--- config.mk ---
export PLATFORM = asap7
export DESIGN_NAME = piezo_alert_seq
export DESIGN_NICKNAME = d
export VERILOG_FILES = /design/src/rtl/piezo_alert_seq.sv
export SDC_FILE = /design/constraint.sdc
export NUM_CORES = 1
export LEC_CHECK = 0
export BUFFER_PORTS_ARGS = -buffer_cell BUFx2_ASAP7_75t_R
export CORE_MARGIN = 1
export CORE_UTILIZATION = 40
export CORNER = TC
export CTS_BUF_LIST = BUFx4_ASAP7_75t_R
export CTS_CLUSTER_SIZE = 40
export DETAILED_ROUTE_END_ITERATION = 16
export PLACE_DENSITY_LB_ADDON = 0.15
export SYNTH_ARGS = -nofsm -noshare
export SYNTH_HDL_FRONTEND = slang
export SYNTH_SLANG_ARGS = --single-unit
--- constraint.sdc ---
# times in ps, capacitances in fF
create_clock -name clk -period 510 [get_ports clk]
set_clock_uncertainty 10 [all_clocks]
set_input_delay 51 -clock clk [delete_from_list [all_inputs] [get_ports clk]]
set_output_delay 51 -clock clk [all_outputs]
set_load 5 [all_outputs]
--- src/rtl/piezo_alert_seq.sv ---
// Prioritised piezo alert sequencer: per-mode tone pitch and beep on/off cadence,
// immediate escalation, de-escalation at pattern boundaries. Optional PIEZO_MUTE_EN adds a mute input.
module piezo_alert_seq #(
  parameter int unsigned DIV_W     = 16,
  parameter int unsigned DUR_W     = 26,
  parameter int unsigned NORM_HALF = 33333,
  parameter int unsigned BATT_HALF = 16667,
  parameter int unsigned OVR_HALF  = 8333,
  parameter int unsigned NORM_ON   = 16777216,
  parameter int unsigned NORM_OFF  = 50331648,
  parameter int unsigned OVR_ON    = 16777216,
  parameter int unsigned OVR_OFF   = 16777216,
  parameter int unsigned BOTH_ON   = 8388608,
  parameter int unsigned BOTH_OFF  = 8388608
) (
  input  logic       clk,
  input  logic       rst_n,
  input  logic       norm_mode,
  input  logic       ovr_spd,
  input  logic       batt_low,
`ifdef PIEZO_MUTE_EN
  input  logic       mute,
`endif
  output logic       piezo,
  output logic       piezo_n,
  output logic [2:0] active_mode,
  output logic       beep_on
);

  if (NORM_HALF < 1 || (NORM_HALF >> DIV_W) != 0) $error("NORM_HALF out of range");
  if (BATT_HALF < 1 || (BATT_HALF >> DIV_W) != 0) $error("BATT_HALF out of range");
  if (OVR_HALF  < 1 || (OVR_HALF  >> DIV_W) != 0) $error("OVR_HALF out of range");
  if (NORM_ON   < 1 || (NORM_ON   >> DUR_W) != 0) $error("NORM_ON out of range");
  if (NORM_OFF  < 1 || (NORM_OFF  >> DUR_W) != 0) $error("NORM_OFF out of range");
  if (OVR_ON    < 1 || (OVR_ON    >> DUR_W) != 0) $error("OVR_ON out of range");
  if (OVR_OFF   < 1 || (OVR_OFF   >> DUR_W) != 0) $error("OVR_OFF out of range");
  if (BOTH_ON   < 1 || (BOTH_ON   >> DUR_W) != 0) $error("BOTH_ON out of range");
  if (BOTH_OFF  < 1 || (BOTH_OFF  >> DUR_W) != 0) $error("BOTH_OFF out of range");

  localparam logic [DIV_W-1:0] NORM_HALF_M1 = DIV_W'(NORM_HALF - 1);
  localparam logic [DIV_W-1:0] BATT_HALF_M1 = DIV_W'(BATT_HALF - 1);
  localparam logic [DIV_W-1:0] OVR_HALF_M1  = DIV_W'(OVR_HALF - 1);
  localparam logic [DUR_W-1:0] NORM_ON_M1   = DUR_W'(NORM_ON - 1);
  localparam logic [DUR_W-1:0] NORM_OFF_M1  = DUR_W'(NORM_OFF - 1);
  localparam logic [DUR_W-1:0] OVR_ON_M1    = DUR_W'(OVR_ON - 1);
  localparam logic [DUR_W-1:0] OVR_OFF_M1   = DUR_W'(OVR_OFF - 1);
  localparam logic [DUR_W-1:0] BOTH_ON_M1   = DUR_W'(BOTH_ON - 1);
  localparam logic [DUR_W-1:0] BOTH_OFF_M1  = DUR_W'(BOTH_OFF - 1);

  typedef enum logic [1:0] {S_IDLE, S_ON, S_OFF} state_t;

  state_t           state, state_nxt;
  logic [2:0]       req, mode_nxt;
  logic             phase_start, drive, tone;
  logic [DUR_W-1:0] dur, on_lim, off_lim;
  logic [DIV_W-1:0] div, half_lim;

  assign req = (ovr_spd && batt_low) ? 3'd4 :
               ovr_spd               ? 3'd3 :
               batt_low              ? 3'd2 :
               norm_mode             ? 3'd1 : 3'd0;

  // NOTE: every always_comb output gets a default first so no path can infer a latch.
  always_comb begin : limits
    half_lim = NORM_HALF_M1;
    on_lim   = NORM_ON_M1;
    off_lim  = NORM_OFF_M1;
    unique case (active_mode)
      3'd2:    half_lim = BATT_HALF_M1;
      3'd3:    begin half_lim = OVR_HALF_M1; on_lim = OVR_ON_M1;  off_lim = OVR_OFF_M1;  end
      3'd4:    begin half_lim = OVR_HALF_M1; on_lim = BOTH_ON_M1; off_lim = BOTH_OFF_M1; end
      default: ;
    endcase
  end

  // active_mode is 0 whenever IDLE, so the escalation test also covers IDLE -> ON.
  always_comb begin : next_state
    state_nxt   = state;
    mode_nxt    = active_mode;
    phase_start = 1'b0;
    if (req > active_mode) begin
      state_nxt   = S_ON;
      mode_nxt    = req;
      phase_start = 1'b1;
    end else begin
      unique case (state)
        S_ON: if (dur == on_lim) begin
          state_nxt   = S_OFF;
          phase_start = 1'b1;
        end
        S_OFF: if (dur == off_lim) begin
          state_nxt   = (req == 3'd0) ? S_IDLE : S_ON;
          mode_nxt    = req;
          phase_start = 1'b1;
        end
        default: ;
      endcase
    end
  end

  always_comb begin : outputs
    beep_on = (state == S_ON);
`ifdef PIEZO_MUTE_EN
    drive   = tone && (state == S_ON) && !(mute && active_mode != 3'd4);
`else
    drive   = tone && (state == S_ON);
`endif
  end

  // NOTE: sequential state uses non-blocking assignments so every register samples pre-edge values.
  always_ff @(posedge clk) begin : state_reg
    if (!rst_n) begin
      state       <= S_IDLE;
      active_mode <= 3'd0;
      dur         <= '0;
      div         <= '0;
      tone        <= 1'b0;
      piezo       <= 1'b0;
      piezo_n     <= 1'b1;
    end else begin
      state       <= state_nxt;
      active_mode <= mode_nxt;
      dur         <= (phase_start || state_nxt == S_IDLE) ? '0 : dur + 1'b1;
      // Tone only runs while staying in ON; any entry to ON starts it from a clean low half.
      if (state_nxt != S_ON || phase_start) begin
        div  <= '0;
        tone <= 1'b0;
      end else if (div == half_lim) begin
        div  <= '0;
        tone <= ~tone;
      end else begin
        div  <= div + 1'b1;
      end
      piezo   <= drive;
      piezo_n <= ~drive;
    end
  end

endmodule

Word-level counts from Yosys, hierarchy flattened:

Cells that the tools add are included.

* flip-flop bits (word level): 50
* input bits: 5
* output and inout port bits: 6
* logic and storage cells: 54

* $add $sub $neg: 2
* $lt $le $gt $ge: 1
* equality and inequality tests: 9
* mux-type cells: 19
* bitwise logic cells: 3
* reduce and logical (&&, ||, !) cells: 13

Operators by type and width (number)
* 26-bit == test: 2
* 26-bit case mux with 2 select lines: 1
* 16-bit case mux with 2 select lines: 1
* 26-bit by 1-bit adder with 26-bit output, second input constant: 1
* 24-bit two-way mux: 1
* 16-bit by 1-bit adder with 16-bit output, second input constant: 1
* 16-bit == test: 1
* 3-bit two-way mux: 4
* 2-bit two-way mux: 5
* 3-bit by 2-bit == test with 1-bit output, second input constant: 2
* 2-bit OR reduction: 3
* 1-bit two-way mux: 5
* 2-bit case mux with 2 select lines: 1
* 2-bit nonzero test: 2
* 3-bit == test, second input constant: 1
* 3-bit > comparator: 1
* 3-bit logical NOT: 1
* 1-bit NOT: 3
* 3-bit OR reduction: 1
* 2-bit by 1-bit == test with 1-bit output, second input constant: 1
* 2-bit == test, second input constant: 1
* 1-bit logical AND: 2
* 2-bit logical NOT: 1
* 1-bit logical OR: 2
* 3 further kinds: 3

Longest topological paths before layout:

Gate-level depths: netlist of run 1.

* depth after elaboration: 12
* mapped depth: 8

Worst setup path before layout of run 1:

Ideal clock, no wire load.

* path kind: flip-flop to flip-flop
* from: register dur[0]
* to: register dur[20]
* setup time: 20.1 ps
* arrival time: 351.5 ps
* required time: 479.9 ps
* setup slack: 128.4 ps
* stages on the path, launching flop included: 8
* period minus slack after synthesis: 381.6 ps
* path through: DFFHQNx1 -> OR5x1 -> OR4x2 -> OR3x2 -> OR3x1 -> OR3x1 -> NAND2x1 -> AND3x2

* word-level cells in the longest chain between the ends: 7
* elaborated cells on any way between the ends: 14
* classes of those cells: 1 x add/sub; 2 x eq/ne; 8 x mux; 3 x reduce/logical

Ends and longest elaborated chain
* from (decl): RTL line 55 `logic [DUR_W-1:0] dur, on_lim, off_lim;`
* from (signal assigned): RTL line 123 `dur <= (phase_start || state_nxt == S_IDLE) ? '0 : dur + 1'b1;`
* 26-bit == test, on equally long branches: RTL line 91, 87
* 2-bit two-way mux, on equally long branches: RTL line 91, 87
* 2-bit case mux with 2 select lines: RTL line 86 `unique case (state)`
* 2-bit two-way mux: RTL line 81 `if (req > active_mode) begin`
* 2-bit logical NOT: RTL line 123
* 1-bit logical OR: RTL line 123
* 2-bit OR reduction (no source line)

Parallel ways exist; a longest one is shown, timed or not.
A chain may end at the register's enable or synchronous reset.

Final worst setup path of run 1:

* from: register dur[0]
* to: register dur[7]

Same word-level chain as after synthesis.

==> results.txt, run 1 <==
----------------------------------------------------
[Drt]
  Via density per instance ... 6.17
  Routed Wire Length ... 463 µm
  Vias after detailed routing ... 1,994
  Violation count after the first detailed-routing iteration ... 30
  Iteration count of the initial detailed-routing pass ... 2
  Wire per inst ... 1.43 µm
  DR DRC count ... 0
  Number of nets with antenna violations after routing ... 0

[Clock network]
  Number of buffers between clock root and the deepest sink ... 2
  Post-CTS sizing ... 0
  TritonCTS clock tree ... done
  H-Tree Level Count ... 2
  Post-CTS setup buffer count ... 0
  Clock transition at the register clock pins on the worst setup and hold paths after CTS ... 27 ps
  Worst skew pair latency ... 58 ps
  TritonCTS buffer count ... 5
  Sink Count ... 50
  Cell chosen for the clock root ... BUFx4_ASAP7_75t_R
  Post-cts hold buffer count ... 0

[Timing]
  Slew of the pin with the lowest slew margin ... 66.3 ps
  Unrepaired setup endpoints after global routing ... false
  Clock period minus final worst setup slack ... 418 ps
  Final Max Slew Viols ... 0
  Period Utilization, post-route ... 0.819
  Slew Limit Headroom ... 0.793
  Aggregate negative setup slack ... 0 ps
  Post-route worst setup slack ... 92.1 ps
  Final-layout worst hold slack ... 1.20 ps
  Highest attainable clock frequency ... 2390 MHz
  Final setup violation count ... 0
  Final Hold Vio Count ... 0

[Pwr]
  Overall power consumption ... 0.195 mW
  Worst VDD drop ... 1120 µV
  Power density relative to cell area ... 5210 nW/µm²
  Static Leakage ... 33.6 nW

[Cells and area]
  Number of antenna cells inserted ... 0
  # nets final ... 260
  Area added between synthesis and finish ... 8.64%
  Fraction of final layout cells sized beyond drive strength 1 ... 0.337
  Non-Filler Cell Area, Final ... 37.4 µm²
  Sequential cell area ... 14.6 µm²
  Number of flip-flops under the largest register name ... 26
  Register containing the most flip-flops in the final layout ... dur
  Registers with the highest flip-flop counts ... dur (26), div (16), active_mode (3)
  Total area of multi-input combinational cells ... 18.6 µm²
  Fill cell total of the finished layout ... 411
  Finished Core Util ... 0.441
  Number of standard cells in the final layout excluding fillers ... 323

[Logic synthesis]
  Top post-synthesis cells by area ... DFFHQNx1_ASAP7_75t_R, XOR2x2_ASAP7_75t_R, OAI21x1_ASAP7_75t_R, AND2x4_ASAP7_75t_R, AND3x1_ASAP7_75t_R
  Post-Synthesis Net Count ... 246
  Synthesized cell area ... 34.4 µm²
  Flip-flop and latch count after synthesis ... 50
  Share of Yosys cell area claimed by the top area cell type ... 0.424
  Number of distinct standard cells referenced by the synthesized netlist ... 31
  Yosys warnings ... 1
  Yosys top cell by area ... DFFHQNx1_ASAP7_75t_R
  Average cell area after synthesis ... 0.143 µm²
  Post-synthesis instance total ... 241
  Share of synthesized registers carrying an async set or reset ... 0
  Most instantiated flip-flop cell in the synthesis netlist ... DFFHQNx1_ASAP7_75t_R
  Proportion of synthesized chip area in sequential cells ... 0.424

[GRT]
  Number of global-route vias before repair ... 1,866
  GRT Resource Usage Total ... 0.0482
  Sum of overflow across all layers after global routing ... 0
  Wire length of the first global-routing pass ... 792 µm
  Pin count of the biggest net entering global routing ... 20

[Outcome]
  Outcome ... completed

[Place]
  Port Buf Inserts ... 10
  Area after detailed placement ... 36.8 µm²
  HPWL after detailed placement ... 332 µm
  Worst slack after detailed placement ... 93.4 ps
  Global placer's final weighted congestion ... 0.503
  Placed Instances ... 316

[Die]
  Top-level I/O count ... 11
  Number of rows in the core area ... 34
  Effective utilization at floorplan ... 0.406
  Die outline area ... 127 µm²
  Overall die height ... 11.3 µm
  Die X ... 11.3 µm
  Total core area ... 84.8 µm²

[Critical path]
  Data arrival time of the worst path ... 465 ps
  Peak fanout along the critical path ... 19
  FF-to-FF Start ... dur[0]
  Endpoint type of the worst setup path ... register
  Critical path start-end classification ... reg2reg
  CP startpoint kind ... register
  First element of the critical path ... dur[0]
  Required @ worst endpoint ... 557 ps

[Job]
  Max cap viols ... 0

[Worst hold path]
  Hold Path Origin ... rst_n
  Min-delay worst type ... in2reg

----------------------------------------------------
[cell usage in the layout (no fill, tap or decap)]
| master | Yosys | final |
|---|---|---|
| OAI21x1_ASAP7_75t_R | 15 | 15 |
| OR4x1_ASAP7_75t_R | 6 | 6 |
| BUFx2_ASAP7_75t_R | 1 | 10 |
| BUFx4_ASAP7_75t_R | 0 | 5 |
| AND2x4_ASAP7_75t_R | 11 | 11 |
| AND2x2_ASAP7_75t_R | 7 | 7 |
| XOR2x2_ASAP7_75t_R | 11 | 11 |
| OR4x2_ASAP7_75t_R | 1 | 1 |
| DFFHQNx1_ASAP7_75t_R | 50 | 50 |
| NAND2x1_ASAP7_75t_R | 18 | 18 |
| AND5x2_ASAP7_75t_R | 1 | 1 |
| AO21x1_ASAP7_75t_R | 6 | 6 |
| NOR3x1_ASAP7_75t_R | 2 | 2 |
| AND4x2_ASAP7_75t_R | 2 | 2 |
| OR2x2_ASAP7_75t_R | 8 | 8 |
| NOR2x1_ASAP7_75t_R | 4 | 4 |
| AND5x1_ASAP7_75t_R | 1 | 1 |
| AOI21x1_ASAP7_75t_R | 3 | 3 |
| XNOR2x2_ASAP7_75t_R | 8 | 8 |
| INVx1_ASAP7_75t_R | 19 | 19 |
| AO31x2_ASAP7_75t_R | 1 | 1 |
| AOI221x1_ASAP7_75t_R | 1 | 1 |
| OA211x2_ASAP7_75t_R | 2 | 2 |
| AND4x1_ASAP7_75t_R | 6 | 6 |
| AND3x2_ASAP7_75t_R | 9 | 9 |
| BUFx3_ASAP7_75t_R | 1 | 1 |
| OR3x2_ASAP7_75t_R | 1 | 1 |
| INVx2_ASAP7_75t_R | 0 | 2 |
| OA21x2_ASAP7_75t_R | 6 | 6 |
| AND3x1_ASAP7_75t_R | 18 | 18 |
| OR5x1_ASAP7_75t_R | 4 | 4 |
| OR3x1_ASAP7_75t_R | 16 | 16 |
[report_power, final]
| part | total (mW) | switching (mW) | leakage (nW) | internal (mW) |
|---|---|---|---|---|
| sequential | 0.120 | 0.00258 | 11.0 | 0.117 |
| clock | 0.0553 | 0.0364 | 0.699 | 0.0190 |
| combinational | 0.0195 | 0.0111 | 21.9 | 0.00833 |
| total | 0.195 | 0.0500 | 33.6 | 0.145 |
[kinds of logic after synthesis]
group | after synthesis | synth area share
AO/OA/AOI/OAI | 34 | 0.114
XOR/XNOR | 19 | 0.0885
buffers and inverters | 23 | 0.0373
flip-flops | 50 | 0.424
AND/OR/NAND/NOR | 115 | 0.337
[per-layer routing]
metal  track usage  wire, µm  vias to the layer above
M1               -         -                      859
M2           0.120       230                     1080
M3          0.0848       203                       42
M4          0.0158        17                       13
M5          0.0171        12                        0
M6               0         0                        0
M7               0         0                        -
[critical path: stages (launching register included)]
cell and delay (ps):
DFFHQNx1_ASAP7_75t_R 72, OR5x1_ASAP7_75t_R 62, OR4x2_ASAP7_75t_R 63, NOR3x1_ASAP7_75t_R 27, AND5x2_ASAP7_75t_R 52, AO21x1_ASAP7_75t_R 25
AOI21x1_ASAP7_75t_R 25, BUFx3_ASAP7_75t_R 47, AND2x4_ASAP7_75t_R 31
[final timing paths]
check / to / slack [ps] / depth (start not counted)
hold / removal: active_mode[1] / 1 / 2
hold reg to reg: piezo / 56 / 2
setup / recovery: dur[7] / 92 / 8
setup reg to reg: dur[7] / 92 / 8
[synthesized netlist by cell type, types with 6 or more instances]
| cell | count |
|---|---|
| INVx1_ASAP7_75t_R | 19 |
| XOR2x2_ASAP7_75t_R | 11 |
| AND2x2_ASAP7_75t_R | 7 |
| OR4x1_ASAP7_75t_R | 6 |
| AND4x1_ASAP7_75t_R | 6 |
| AND3x1_ASAP7_75t_R | 18 |
| DFFHQNx1_ASAP7_75t_R | 50 |
| NAND2x1_ASAP7_75t_R | 18 |
| OA21x2_ASAP7_75t_R | 6 |
| AO21x1_ASAP7_75t_R | 6 |
| AND3x2_ASAP7_75t_R | 9 |
| OR3x1_ASAP7_75t_R | 16 |
| XNOR2x2_ASAP7_75t_R | 8 |
| OAI21x1_ASAP7_75t_R | 15 |
| OR2x2_ASAP7_75t_R | 8 |
| AND2x4_ASAP7_75t_R | 11 |
[final cells by class]
class	count	share of cell area
multi-input combinational	168	0.496
inverter	19	0.0222
sequential	50	0.390
clock inverter	2	0.00312
tap	68	0.0530
clock buffer	5	0.0136
timing repair buffer	11	0.0218
Note: power is estimated with default switching activity, not from simulation.
==> inputs of run 2 (changes only) <==
Clock period 510 ps to 355 ps, I/O delays scaled along.
==> run 2 against run 1 <==
Critical path depth unchanged. Setup slack got worse by 86 ps. Sequential share of layout area down 2.4 points. Clock power is 57% higher. Global-route usage is 0.21 points higher. Total power up 49%. Cell count up 8.4%. Register-to-register slack worse by 86 ps. Utilization is 2.9 points higher. Sequential cell count did not move. Via count up 3.6%. Routed wire length grew 2.2%. Critical path type unchanged. Largest power group unchanged.
==> results.txt, run 2 (same netlist as run 1, synthesis figures left out) <==
----------------------------------------------------
[Drt]
  Routed Wire Length ... 473 µm (was 463 µm)
  Violation count after the first detailed-routing iteration ... 62 (was 30)
  Wire per inst ... 1.35 µm (was 1.43 µm)
  DR DRC count ... 0 (unchanged)
  Iteration count of the initial detailed-routing pass ... 2 (unchanged)
  Number of nets with antenna violations after routing ... 0 (unchanged)
  Via density per instance ... 5.90 (was 6.17)
  Vias after detailed routing ... 2,065 (was 1,994)

[Cells and area]
  Non-Filler Cell Area, Final ... 39.8 µm² (was 37.4 µm²)
  Fill cell total of the finished layout ... 433 (was 411)
  Commonest non-fill, non-tap cell in the layout ... DFFHQNx1_ASAP7_75t_R (unchanged)
  Fraction of final layout cells sized beyond drive strength 1 ... 0.401 (was 0.337)
  Sequential cell area ... 14.6 µm² (unchanged)
  Area added between synthesis and finish ... 15.8% (was 8.64%)
  Total area of multi-input combinational cells ... 18.6 µm² (unchanged)
  Number of antenna cells inserted ... 0 (unchanged)
  Number of standard cells in the final layout excluding fillers ... 350 (was 323)
  # nets final ... 286 (was 260)
  Register containing the most flip-flops in the final layout ... dur (unchanged)
  Number of flip-flops under the largest register name ... 26 (unchanged)
  Top library cells by usage in the layout, fill and taps aside ... DFFHQNx1_ASAP7_75t_R, BUFx3_ASAP7_75t_R, INVx1_ASAP7_75t_R, AND3x1_ASAP7_75t_R, NAND2x1_ASAP7_75t_R (was DFFHQNx1_ASAP7_75t_R, INVx1_ASAP7_75t_R, AND3x1_ASAP7_75t_R, NAND2x1_ASAP7_75t_R, OR3x1_ASAP7_75t_R)
  Finished Core Util ... 0.470 (was 0.441)
  Registers with the highest flip-flop counts ... dur (26), div (16), active_mode (3) (unchanged)

[Place]
  Port Buf Inserts ... 10 (unchanged)
  Area after detailed placement ... 38.7 µm² (was 36.8 µm²)
  Placed Instances ... 337 (was 316)
  Worst slack after detailed placement ... 3.97 ps (was 93.4 ps)
  HPWL after detailed placement ... 353 µm (was 332 µm)
  Global placer's final weighted congestion ... 0.519 (was 0.503)

[Clock network]
  H-Tree Level Count ... 2 (unchanged)
  TritonCTS clock tree ... done (unchanged)
  TritonCTS buffer count ... 5 (unchanged)
  Sink Count ... 50 (unchanged)
  Number of buffers between clock root and the deepest sink ... 2 (unchanged)
  Post-CTS sizing ... 0 (unchanged)
  Worst skew pair latency ... 59 ps (was 58 ps)
  Cell chosen for the clock root ... BUFx4_ASAP7_75t_R (unchanged)
  Clock transition at the register clock pins on the worst setup and hold paths after CTS ... 31 ps (was 27 ps)

[GRT]
  Global routing M3 resource utilization ... 0.0895 (was 0.0848)
  GRT Resource Usage Total ... 0.0503 (was 0.0482)
  Number of global-route vias before repair ... 1,963 (was 1,866)
  Routing usage on M2 ... 0.129 (was 0.120)
  Most congested layer reported by global routing ... M2 (unchanged)
  Sum of overflow across all layers after global routing ... 0 (unchanged)
  Global routing M4 resource utilization ... 0.0119 (was 0.0158)
  Wire length of the first global-routing pass ... 843 µm (was 792 µm)
  Pin count of the biggest net entering global routing ... 23 (was 20)

[Die]
  Overall die height ... 11.3 µm (unchanged)
  Effective utilization at floorplan ... 0.406 (unchanged)
  Total core area ... 84.8 µm² (unchanged)
  Top-level I/O count ... 11 (unchanged)
  Die outline area ... 127 µm² (unchanged)
  Number of rows in the core area ... 34 (unchanged)
  Die X ... 11.3 µm (unchanged)

[Pwr]
  Logic pwr share ... 0.111 (was 0.100)
  Internal power contribution ... 0.213 mW (was 0.145 mW)
  Power density relative to cell area ... 7280 nW/µm² (was 5210 nW/µm²)
  Worst VDD drop ... 2190 µV (was 1120 µV)
  Static Leakage ... 38.9 nW (was 33.6 nW)
  Switching part of the total power ... 0.266 (was 0.257)
  Fraction of power consumed by the clock network ... 0.299 (was 0.284)
  P_sw ... 0.0772 mW (was 0.0500 mW)
  Overall power consumption ... 0.290 mW (was 0.195 mW)
  Proportion of power drawn by flip-flops and latches ... 0.590 (was 0.616)

[Critical path]
  Data arrival time of the worst path ... 386 ps (was 465 ps)
  Cell with the biggest individual delay on the critical path ... DFFHQNx1_ASAP7_75t_R (unchanged)
  CP startpoint kind ... register (unchanged)
  Worst path max stage delay ... 57 ps (was 72 ps)
  Critical path start-end classification ... reg2reg (unchanged)
  Endpoint type of the worst setup path ... register (unchanged)
  Required @ worst endpoint ... 392 ps (was 557 ps)
  Peak fanout along the critical path ... 4 (was 19)
  Crit path cell chain ... OR5x1 > OR4x2 > BUFx3 > OR3x1 > OR2x2 > OR3x1 > NAND2x1 > AND3x2 (was OR5x1 > OR4x2 > NOR3x1 > AND5x2 > AO21x1 > AOI21x1 > BUFx3 > AND2x4)
  Most Frequent Cell on Critical Path ... OR3x1_ASAP7_75t_R

[Timing]
  Slew of the pin with the lowest slew margin ... 64.4 ps (was 66.3 ps)
  Post-route worst setup slack ... 6.34 ps (was 92.1 ps)
  Final Hold Vio Count ... 0 (unchanged)
  Unrepaired setup endpoints after global routing ... true (was false)
  Highest attainable clock frequency ... 2870 MHz (was 2390 MHz)
  Period Utilization, post-route ... 0.982 (was 0.819)
  Aggregate negative setup slack ... 0 ps (unchanged)
  Clock period minus final worst setup slack ... 349 ps (was 418 ps)
  Final Max Slew Viols ... 0 (unchanged)
  Final-layout worst hold slack ... 2.85 ps (was 1.20 ps)
  Slew Limit Headroom ... 0.799 (was 0.793)
  Final setup violation count ... 0 (unchanged)

[Outcome]
  Outcome ... completed (unchanged)

[Job]
  Max cap viols ... 0 (unchanged)

[Worst hold path]
  Min-delay worst type ... in2reg (unchanged)

----------------------------------------------------
==> run 2: final timing paths <==
path,startpoint,endpoint,slack (ps),cells after the start
setup / recovery,dur[4],dur[15],6,8
hold / removal,rst_n,state[0],3,3
setup reg to reg,dur[4],dur[15],6,8
hold reg to reg,dur[20],dur[20],56,2
==> run 2: worst max-delay path: cells and delay by family, from the launching register on <==
kind          cells  cell delay [ps]
buf+inv           1               26
flops             1               57
simple gates      7              244
==> run 2: cell type report <==
cell class,instances,share of cell area
Tap cell,68,0.0498
Timing Repair Buffer,37,0.0787
Inverter,19,0.0209
Clock buffer,5,0.0128
Clock inverter,3,0.00622
Sequential cell,50,0.366
Multi-Input combinational cell,168,0.466
==> run 2: power by group through the flow <==
stage | Combinational (mW) | Clock, mW | Sequential [mW]
2_1_floorplan | 0.0265 | 0 | 0.178
3_3_place_gp | 0.0322 | 0 | 0.178
3_5_place_dp | 0.0322 | 0 | 0.178
4_1_cts | 0.0324 | 0.0894 | 0.171
5_1_grt | 0.0338 | 0.0940 | 0.171
6_report | 0.0321 | 0.0868 | 0.171
==> run 2: timing repair <==
item / in CTS / in global routing
setup buffers: 0 / 4
hold buffers: 1 / 0
setup endpoints to repair: 0 / 6
hold endpoints to repair: 4 / 0
==> run 2: metal layers <==
metal  wire, µm  vias up
M1            -      912
M2          236     1101
M3          208       39
M4           13       13
M5           15        0
M6            0        0
M7            0        -
==> inputs of run 3 (changes only) <==
Settings changed: CELL_PAD_IN_SITES_DETAIL_PLACEMENT set to 0, CELL_PAD_IN_SITES_GLOBAL_PLACEMENT set to 1.
==> run 3 against run 2 <==
Worst hold slack gained 2.3 ps. Via count grew 1.2%. Non-clock buffer count shrank 1. Design area shrank 0.40%. Critical path depth is the same. Routed wire length grew 3.0%. Global-route usage is essentially flat. Combinational power grew 2%. Sequential cell count is the same. Fmax shrank 0.97%. Largest power group unchanged.
==> results.txt, run 3 (same netlist as run 1, synthesis figures left out) <==
----------------------------------------------------
[Outcome]
  Outcome ... completed (unchanged)

[Worst hold path]
  Hold Path Origin ... rst_n (unchanged)
  Hold EP ... active_mode[1] (was state[0])
  Hold Path Cell Cnt ... 3 (unchanged)
  Min-delay worst type ... in2reg (unchanged)

[Critical path]
  CP startpoint kind ... register (unchanged)
  Capture point of the worst reg-to-reg path ... dur[15] (unchanged)
  Reg-to-reg setup timing slack ... 3 ps (was 6 ps)
  Data arrival time of the worst path ... 388 ps (was 386 ps)
  Endpoint type of the worst setup path ... register (unchanged)
  Required @ worst endpoint ... 391 ps (was 392 ps)
  Critical path start-end classification ... reg2reg (unchanged)
  Worst Reg2Reg Path Length in Cells ... 8 (unchanged)
  FF-to-FF Start ... dur[3] (was dur[4])
  Peak fanout along the critical path ... 4 (unchanged)

[Cells and area]
  Commonest non-fill, non-tap cell in the layout ... DFFHQNx1_ASAP7_75t_R (unchanged)
  Fraction of final layout cells sized beyond drive strength 1 ... 0.396 (was 0.401)
  Area added between synthesis and finish ... 15.3% (was 15.8%)
  # nets final ... 285 (was 286)
  Number of standard cells in the final layout excluding fillers ... 348 (was 350)
  Registers with the highest flip-flop counts ... dur (26), div (16), active_mode (3) (unchanged)
  Number of antenna cells inserted ... 0 (unchanged)
  Number of flip-flops under the largest register name ... 26 (unchanged)
  Top library cells by usage in the layout, fill and taps aside ... DFFHQNx1_ASAP7_75t_R, BUFx3_ASAP7_75t_R, INVx1_ASAP7_75t_R, AND3x1_ASAP7_75t_R, NAND2x1_ASAP7_75t_R (unchanged)
  Register containing the most flip-flops in the final layout ... dur (unchanged)
  Finished Core Util ... 0.468 (was 0.470)

[Place]
  Worst slack after detailed placement ... -2.63 ps (was 3.97 ps)
  Global placer's final weighted congestion ... 0.496 (was 0.519)
  Port Buf Inserts ... 10 (unchanged)
  HPWL after detailed placement ... 352 µm (was 353 µm)
  Placed Instances ... 336 (was 337)

[Drt]
  Via density per instance ... 6.00 (was 5.90)
  Violation count after the first detailed-routing iteration ... 48 (was 62)
  Number of nets with antenna violations after routing ... 0 (unchanged)
  Iteration count of the initial detailed-routing pass ... 3 (was 2)
  Wire per inst ... 1.40 µm (was 1.35 µm)
  Routed Wire Length ... 487 µm (was 473 µm)
  DR DRC count ... 0 (unchanged)
  Vias after detailed routing ... 2,089 (was 2,065)

[Clock network]
  Number of buffers between clock root and the deepest sink ... 2 (unchanged)
  Post-CTS sizing ... 0 (unchanged)
  H-Tree Level Count ... 2 (unchanged)
  Clock transition at the register clock pins on the worst setup and hold paths after CTS ... 28 ps (was 31 ps)
  TritonCTS clock tree ... done (unchanged)
  Sink Count ... 50 (unchanged)
  TritonCTS buffer count ... 5 (unchanged)
  Worst skew pair latency ... 58 ps (was 59 ps)
  Cell chosen for the clock root ... BUFx4_ASAP7_75t_R (unchanged)

[Timing]
  Unrepaired setup endpoints after global routing ... true (unchanged)
  Clock period minus final worst setup slack ... 352 ps (was 349 ps)
  Slew Limit Headroom ... 0.795 (was 0.799)
  Slew of the pin with the lowest slew margin ... 65.5 ps (was 64.4 ps)
  Final-layout worst hold slack ... 5.11 ps (was 2.85 ps)
  Final Max Slew Viols ... 0 (unchanged)
  Highest attainable clock frequency ... 2840 MHz (was 2870 MHz)
  Post-route worst setup slack ... 2.92 ps (was 6.34 ps)
  Final setup violation count ... 0 (unchanged)
  Period Utilization, post-route ... 0.992 (was 0.982)
  Final Hold Vio Count ... 0 (unchanged)

[GRT]
  Global routing M3 resource utilization ... 0.0892 (was 0.0895)
  Wire length of the first global-routing pass ... 838 µm (was 843 µm)
  Routing usage on M2 ... 0.127 (was 0.129)
  Global routing M4 resource utilization ... 0.0132 (was 0.0119)
  Sum of overflow across all layers after global routing ... 0 (unchanged)
  Most congested layer reported by global routing ... M2 (unchanged)
  Number of global-route vias before repair ... 1,933 (was 1,963)
  GRT Resource Usage Total ... 0.0504 (was 0.0503)
  Pin count of the biggest net entering global routing ... 17 (was 23)

[Job]
  Max cap viols ... 0 (unchanged)

[Die]
  Number of rows in the core area ... 34 (unchanged)
  Die outline area ... 127 µm² (unchanged)
  Top-level I/O count ... 11 (unchanged)
  Overall die height ... 11.3 µm (unchanged)
  Effective utilization at floorplan ... 0.406 (unchanged)
  Die X ... 11.3 µm (unchanged)
  Total core area ... 84.8 µm² (unchanged)

[Pwr]
  Static Leakage ... 38.7 nW (was 38.9 nW)
  Overall power consumption ... 0.283 mW (was 0.290 mW)
  Power density relative to cell area ... 7130 nW/µm² (was 7280 nW/µm²)
  Worst VDD drop ... 1860 µV (was 2190 µV)

----------------------------------------------------
==> run 3: repair_timing <==
action	4_1_cts	5_1_grt
hold buffers	1	0
endpoints found under the hold margin	4	0
setup endpoints to repair	4	12
setup buffers	1	3
pin swaps	0	1
==> run 3: how the worst max path moves through the flow <==
stage                     startpoint        endpoint  depth (start not counted)
after detailed placement      dur[3]         dur[15]                          8
final                         dur[3]         dur[15]                          8
after floorplan               dur[0]         dur[20]                          7
after global placement        dur[3]         dur[15]                          8
after CTS                     dur[4]         dur[15]                          8
after global routing          dur[3]  active_mode[0]                          7
==> run 3: report_power, final <==
part | switching (mW) | total, mW | internal [mW] | leakage (nW)
Sequential | 0.00254 | 0.171 | 0.169 | 11.0
Combinational | 0.0178 | 0.0326 | 0.0148 | 27.0
Clock | 0.0518 | 0.0790 | 0.0273 | 0.699
==> run 3: per-stage QoR <==
| step | setup TNS, ps | cell area, µm² |
|---|---|---|
| 6_report | 0 | 39.7 |
| 5_1_grt | -28.8 | 39.7 |
| 4_1_cts | 0 | 39.4 |
| 3_5_place_dp | -3.80 | 38.6 |
| 3_3_place_gp | 0 | 38.6 |
| 2_1_floorplan | -247 | 34.5 |
==> run 3: layout make-up <==
cell class	count	area, µm²
Fill cell	436	45.1
Multi-Input combinational cell	168	18.6
Sequential cell	50	14.6
Timing Repair Buffer	36	3.11
Tap cell	68	1.98
Inverter	19	0.831
Clock buffer	5	0.510
Clock inverter	2	0.117
==> run 3: critical path: stages, from the launching register on <==
cell	delay [ps]
DFFHQNx1_ASAP7_75t_R	58
OR5x1_ASAP7_75t_R	53
OR4x2_ASAP7_75t_R	52
BUFx3_ASAP7_75t_R	26
OR3x1_ASAP7_75t_R	37
OR2x2_ASAP7_75t_R	28
OR3x1_ASAP7_75t_R	34
NAND2x1_ASAP7_75t_R	13
AND3x2_ASAP7_75t_R	28
==> run 3: layer usage <==
metal | part of all wire | wire length [µm] | vias up
M5 | 0.031 | 15 | 0
M4 | 0.033 | 16 | 14
M2 | 0.49 | 238 | 1123
M3 | 0.45 | 217 | 43
M7 | 0 | 0 | -
M6 | 0 | 0 | 0
M1 | - | - | 909
